`src/rtl/sseg_scan.sv`:
```
// Refresh controller for a 4-digit seven-segment display: rotates the active digit
// and tear-proofs value updates through a shadow register applied only at frame boundaries.
module sseg_scan #(
  parameter int DIV = 100000
) (
  input  logic        clk,
  input  logic        rst,
  input  logic        en,
  input  logic        load,
  input  logic [15:0] data_in,
  input  logic        hex_dec_in,
  input  logic        sign_in,
  output logic [15:0] data,
  output logic        hex_dec,
  output logic        sign,
  output logic [1:0]  digit_sel,
  output logic        tick,
  output logic        frame_done,
  output logic        pending
);

  localparam int CW = (DIV > 1) ? $clog2(DIV) : 1;
  localparam logic [CW-1:0] CNT_MAX = CW'(DIV - 1);

  logic [CW-1:0] cnt_q, cnt_d;
  logic [1:0]    digit_q, digit_d;
  logic          tick_q, tick_d;
  logic          frame_q, frame_d;
  logic [15:0]   shData_q, shData_d;
  logic          shHex_q, shHex_d;
  logic          shSign_q, shSign_d;
  logic          pend_q, pend_d;
  logic [15:0]   dispData_q, dispData_d;
  logic          dispHex_q, dispHex_d;
  logic          dispSign_q, dispSign_d;

  logic advance;
  logic boundary;

  assign advance  = en && (cnt_q == CNT_MAX);
  assign boundary = advance && (digit_q == 2'd3);

  // A load on the boundary edge bypasses the shadow so it is visible in the same frame.
  always_comb begin
    cnt_d      = cnt_q;
    digit_d    = digit_q;
    tick_d     = advance;
    frame_d    = boundary;
    shData_d   = shData_q;
    shHex_d    = shHex_q;
    shSign_d   = shSign_q;
    pend_d     = pend_q;
    dispData_d = dispData_q;
    dispHex_d  = dispHex_q;
    dispSign_d = dispSign_q;

    if (en) begin
      cnt_d = advance ? '0 : cnt_q + CW'(1);
    end
    if (advance) begin
      digit_d = digit_q + 2'd1;
    end

    if (load) begin
      shData_d = data_in;
      shHex_d  = hex_dec_in;
      shSign_d = sign_in;
      pend_d   = 1'b1;
    end

    if (boundary) begin
      pend_d = 1'b0;
      if (load) begin
        dispData_d = data_in;
        dispHex_d  = hex_dec_in;
        dispSign_d = sign_in;
      end else if (pend_q) begin
        dispData_d = shData_q;
        dispHex_d  = shHex_q;
        dispSign_d = shSign_q;
      end
    end
  end

  always_ff @(posedge clk) begin
    if (rst) begin
      cnt_q      <= '0;
      digit_q    <= 2'd0;
      tick_q     <= 1'b0;
      frame_q    <= 1'b0;
      shData_q   <= 16'h0000;
      shHex_q    <= 1'b0;
      shSign_q   <= 1'b0;
      pend_q     <= 1'b0;
      dispData_q <= 16'h0000;
      dispHex_q  <= 1'b0;
      dispSign_q <= 1'b0;
    end else begin
      cnt_q      <= cnt_d;
      digit_q    <= digit_d;
      tick_q     <= tick_d;
      frame_q    <= frame_d;
      shData_q   <= shData_d;
      shHex_q    <= shHex_d;
      shSign_q   <= shSign_d;
      pend_q     <= pend_d;
      dispData_q <= dispData_d;
      dispHex_q  <= dispHex_d;
      dispSign_q <= dispSign_d;
    end
  end

  assign data       = dispData_q;
  assign hex_dec    = dispHex_q;
  assign sign       = dispSign_q;
  assign digit_sel  = digit_q;
  assign tick       = tick_q;
  assign frame_done = frame_q;
  assign pending    = pend_q;

endmodule

```
`config.mk`:
```
export PLATFORM = ihp-sg13g2
export DESIGN_NAME = sseg_scan
export DESIGN_NICKNAME = d
export VERILOG_FILES = /design/src/rtl/sseg_scan.sv
export SDC_FILE = /design/constraint.sdc
export NUM_CORES = 1
export LEC_CHECK = 0
export BUFFER_PORTS_ARGS = -buffer_cell sg13g2_buf_4
export CORE_MARGIN = 20
export CORE_UTILIZATION = 60
export DETAILED_ROUTE_END_ITERATION = 10
export HOLD_SLACK_MARGIN = 0.03
export PLACE_DENSITY = 0.92
export SLEW_MARGIN = 20
export SYNTH_ARGS = -nofsm -noshare
export SYNTH_HDL_FRONTEND = slang
export SYNTH_SLANG_ARGS = --single-unit
```
`constraint.sdc`:
```
create_clock -name clk -period 3.8 [get_ports clk]
set_input_delay 0.57 -clock clk [delete_from_list [all_inputs] [get_ports clk]]
set_output_delay 0.57 -clock clk [all_outputs]
set_load 0.005 [all_outputs]
```
=== Yosys cells after proc, flatten, opt, wreduce, memory -nomap -nowiden ===
Cells that the tools add are included.

* Bits in latches: 0
* RAM bits: 0
* Register bits after elaboration: 58
* ROM bits: 0
* Output and inout port bits: 23
* Memories: 0
* Logic and storage cells: 27

* $add $sub $neg: 2
* Shift-type cells: 0
* Reduce and logical (&&, ||, !) cells: 5
* Div/mod/pow operators: 0
* Multiplexer cells: 7
* $lt $le $gt $ge: 0
* Bitwise logic cells: 0
* Eq/ne operators: 2
* Multipliers: 0

{| class="wikitable"
|+ Operators by type and width
! operator !! count
|-
| 16-bit two-way mux || 2
|-
| 17-bit by 1-bit adder with 17-bit output, second input constant || 1
|-
| 17-bit equality test, second input constant || 1
|-
| 17-bit two-way mux || 1
|-
| 1-bit two-way mux || 4
|-
| 2-bit by 1-bit adder with 2-bit output, second input constant || 1
|-
| 2-bit equality test, second input constant || 1
|-
| 1-bit logical AND || 2
|-
| 2-bit AND reduction || 1
|-
| 2-bit nonzero test || 1
|-
| 2-bit OR reduction || 1
|}

=== Depth between registers and ports, before layout ===
* Depth in word-level cells: 4
* Gate-level depth with buffers: 7
* Mapped depth without buffers: 4

=== Worst setup path before layout ===
Ideal clock, no wire load.

* Kind: input -> register
* Start point: input port en
* End point: register dispData_q[10], in the netlist data[10]
* Data arrival time: 1,468 ps
* Path buffers: 3
* Stages on the path: 7
* Setup slack: 2,210 ps
* Path through: and4_2 nand4_1 buf_4 nor4_2 buf_8 buf_16 mux2_1

* Cells in the longest elaborated chain, start to end: 3

{| class="wikitable"
|+ RTL lines
! item !! line !! text
|-
| from (decl) || 8 || <nowiki>input logic en,</nowiki>
|-
| 1-bit logical AND || 40 || <nowiki>assign advance = en && (cnt_q == CNT_MAX);</nowiki>
|-
| 1-bit logical AND || 41 || <nowiki>assign boundary = advance && (digit_q == 2'd3);</nowiki>
|-
| 2-bit AND reduction (no line) || - ||
|-
| to (signal assigned) || 107 || <nowiki>dispData_q <= dispData_d;</nowiki>
|-
| to (decl) || 33 || <nowiki>logic [15:0] dispData_q, dispData_d;</nowiki>
|}

Every way passes these cells.
A chain may end at the register's enable or synchronous reset.

=== Worst setup path after layout ===
* Start point: input port en
* End point: register dispHex_q, in the netlist hex_dec

* Cells in the longest elaborated chain, start to end: 3

{| class="wikitable"
|+ RTL lines
! item !! line !! text
|-
| 1-bit logical AND || 40 ||
|-
| 1-bit logical AND || 41 ||
|-
| 2-bit AND reduction (no line) || - ||
|-
| to (signal assigned) || 108 || <nowiki>dispHex_q <= dispHex_d;</nowiki>
|-
| to (decl) || 34 || <nowiki>logic dispHex_q, dispHex_d;</nowiki>
|}

Every way passes these cells.

==> results.sh <==
export IMPL_seq_area_frac_synth=0.579
export IMPL_share_seq_of_total_power=0.608
export IMPL_yosysWarnings=1
export IMPL_start_util=0.626
export IMPL_violated_checks="fanout limit"
export IMPL_via_count=2009
export IMPL_clockBufferDepth=2
export IMPL_power_internal_w=0.00118
export IMPL_tightest_slew_ns=0.356
export IMPL_rrSetupSlack_ns=1.79
export IMPL_routed_wl_metal3_mm=3.25
export IMPL_core_region_area_sq_mm=0.00785
export IMPL_io_buffer_count=44
export IMPL_status="finished, violations left"
export IMPL_routedLengthmetal2_mm=4.67
export IMPL_die_width_um=130
export IMPL_cts_tree="done"
export IMPL_ctsHtreeMaxLevel=4
export IMPL_fp_dieH_um=130
export IMPL_final_core_utilization=0.807
export IMPL_worst_skew_pair_late_latency_ns=0.33
export IMPL_path_cells="buf_4 > and4_2 > nand4_1 > nor4_2 > buf_1 > buf_1 > mux2_2"
export IMPL_kind_of_launch_point_of_the_worst_setup_path="input pin"
export IMPL_drtPass1Iterations=4
export IMPL_post_cts_setup_buffer_count=0
export IMPL_post_synth_num_cell_types=28
export IMPL_residual_antenna_violating_net_count_after_detailed_routing=0
export IMPL_timing_setup_tns_ns=0
export IMPL_cts_reportedPaths_clkPinSlew_ns=0.03
export IMPL_vdd_ir_drop_worst_v=0.00331
export IMPL_power_leakage_nw=143
export IMPL_syn_area_per_cell_sq_um=19.2
export IMPL_power_share_combinational=0.034
export IMPL_worst_path_max_delay_cell="nor4_2"
export IMPL_layout_drive_gt1_share=0.192
export IMPL_first_global_vias=1992
export IMPL_synth_cells=256
export IMPL_grt_start_max_net_pins=17
export IMPL_via_per_inst=5.27
export IMPL_crit_path_end_kind="flop"
export IMPL_gp_congestion=0.535
export IMPL_tritoncts_num_buffers=17
export IMPL_final_period_minus_worst_setup_slack_ns=2.06
export IMPL_top_level_i_o_count=45
export IMPL_worstPathRequired_ns=4.01
export IMPL_register_area_sq_mm=0.00284
export IMPL_wire_length_of_the_first_global_routing_pass_mm=13.0
export IMPL_cts_hold_buf=0
export IMPL_critical_path_most_common_cell="buf_1"
export IMPL_drc_errors=0
export IMPL_critical_path_buf_inv_count=3
export IMPL_per_cell_routed_wire_length_um=21.4
export IMPL_multiInputGateArea_sq_mm=0.00186
export IMPL_crit_fanout=8
export IMPL_period_share=0.541
export IMPL_worst_endpoint_arrival_ns=2.27
export IMPL_max_stage_delay_ns=0.32
export IMPL_num_nets_final=399
export IMPL_ys_seq_elements=58
export IMPL_maxClockFrequency_ghz=0.486
export IMPL_post_synth_instance_area_sq_mm=0.00491
export IMPL_finalMaxSlewViolations=0
export IMPL_clockRootBuffer="buf_4"
export IMPL_die_area_sq_mm=0.0170
export IMPL_cts_resized=0
export IMPL_setup_violations_final=0
export IMPL_criticalPathCategory="in -> reg"
export IMPL_clock_power_share=0.359
export IMPL_timing_critical_path_max_delay_family="simple AND/OR/NAND/NOR gates"
export IMPL_power_switching_share=0.148
export IMPL_setup_repair_after_global_routing_missed_its_margin="false"
export IMPL_grt_antenna_before_repair=0
export IMPL_final_fill_count=289
export IMPL_layout_common_cells="dfrbpq_1 (58), tiehi (58), buf_4 (45), nor2b_1 (26), nand2_1 (23)"
export IMPL_slew_limit_headroom=0.858
export IMPL_num_tap_cells=0
export IMPL_clkSinkCount=58
export IMPL_post_dp_hpwl_mm=6.17
export IMPL_pwr_density_cell_mw_per_mm2=219
export IMPL_timing_hold_worst_class="reg -> reg"
export IMPL_grt_ovfl_total=0
export IMPL_grt_util_all_layers=0.0693
export IMPL_fin_skew_ns=0.00778
export IMPL_postRouteWirelength_mm=8.17
export IMPL_area_growth_syn_to_layout_pct=29.0
export IMPL_max_fanout_violation_count=1
export IMPL_metal4_wirelength_um=239
export IMPL_placementRows=23
export IMPL_antenna_diode_count=0
export IMPL_switching_power_w=0.000206
export IMPL_initialDrtViolationCount=138
export IMPL_maxCapViolations=0
export IMPL_hold_viol=0
per-stage QoR:
step	std cells	hold slack (ns)	worst slack [ns]	cell area (sq um)	total power [W]
floorplan	313	0.288	2.21	5320	0.000876
global placement	358	0.300	1.49	5910	0.000895
detailed placement	358	0.302	1.41	5910	0.000897
CTS	381	0.311	1.75	6330	0.00139
global route	381	0.331	1.65	6330	0.00142
finish	381	0.310	1.74	6330	0.00139
flip-flops by register name, summed over array words and instances (netlist names):
name        cells
shHex_q         1
digit_sel       2
frame_done      1
sign            1
pending         1
shSign_q        1
cnt_q          17
tick            1
data           16
shData_q       16
hex_dec         1
power groups by stage:
stage	Clock (W)	Sequential, W	Combinational, W
detailed placement	0	0.000852	0.0000450
global route	0.000526	0.000844	0.0000516
CTS	0.000505	0.000844	0.0000454
floorplan	0	0.000851	0.0000253
finish	0.000498	0.000844	0.0000466
global placement	0	0.000851	0.0000436
worst register-to-register path: cells and delay by family (launching register included):
kind / cells / stage delay, ns
buffers and inverters: 2 / 0.55
and+or+nand+nor: 3 / 0.88
muxes: 1 / 0.23
DFF: 1 / 0.23
layer usage:
layer / GRT usage / part of all wire / vias up
Metal1: - / - / 1088
Metal2: 0.193 / 0.57 / 875
Metal3: 0.0973 / 0.40 / 46
Metal4: 0 / 0.029 / 0
Metal5: 0 / 0 / -
logic make-up after synthesis:
family / count (synthesis) / synth area share
xor+xnor: 14 / 0.0414
other cells: 1 / 0.00148
simple gates: 119 / 0.214
compound gates: 23 / 0.0433
mux: 21 / 0.0806
buf+inv: 20 / 0.0403
flops: 58 / 0.579
final timing paths:
kind / start / end / depth (start not counted)
worst max register to register: cnt_q[0]$_SDFFE_PP0P_ / hex_dec$_SDFFE_PP0P_ / 6
worst max-delay path: en / hex_dec$_SDFFE_PP0P_ / 7
worst min register to register: shHex_q$_SDFFE_PP0P_ / shHex_q$_SDFFE_PP0P_ / 2
worst min-delay path: shHex_q$_SDFFE_PP0P_ / shHex_q$_SDFFE_PP0P_ / 2
synthesized netlist by cell type (all sizes together):
cell    count  share of area
nand3       7          0.013
nand2b     18          0.033
or3         1         0.0030
xnor2       9          0.027
nor3        6          0.011
or2         1         0.0022
and4        1         0.0033
nor4        5          0.013
o21ai       2         0.0037
tiehi       1         0.0015
nor2       22          0.033
nand4       7          0.016
a21oi      20          0.037
xor2        5          0.015
or4         1         0.0030
mux2       21          0.081
dfrbpq     58           0.58
nor2b      26          0.048
and2        1         0.0018
buf        15          0.035
inv         5         0.0055
a21o        1         0.0026
nand2      23          0.034
final cells by class:
class,count,share of cell area
Sequential cell,58,0.449
Multi-Input combinational cell,177,0.294
Timing Repair Buffer,60,0.119
Tie cell,58,0.0665
Clock buffer,17,0.0619
Clock inverter,6,0.00516
Inverter,5,0.00430
Power figures use the tool's default switching activity.
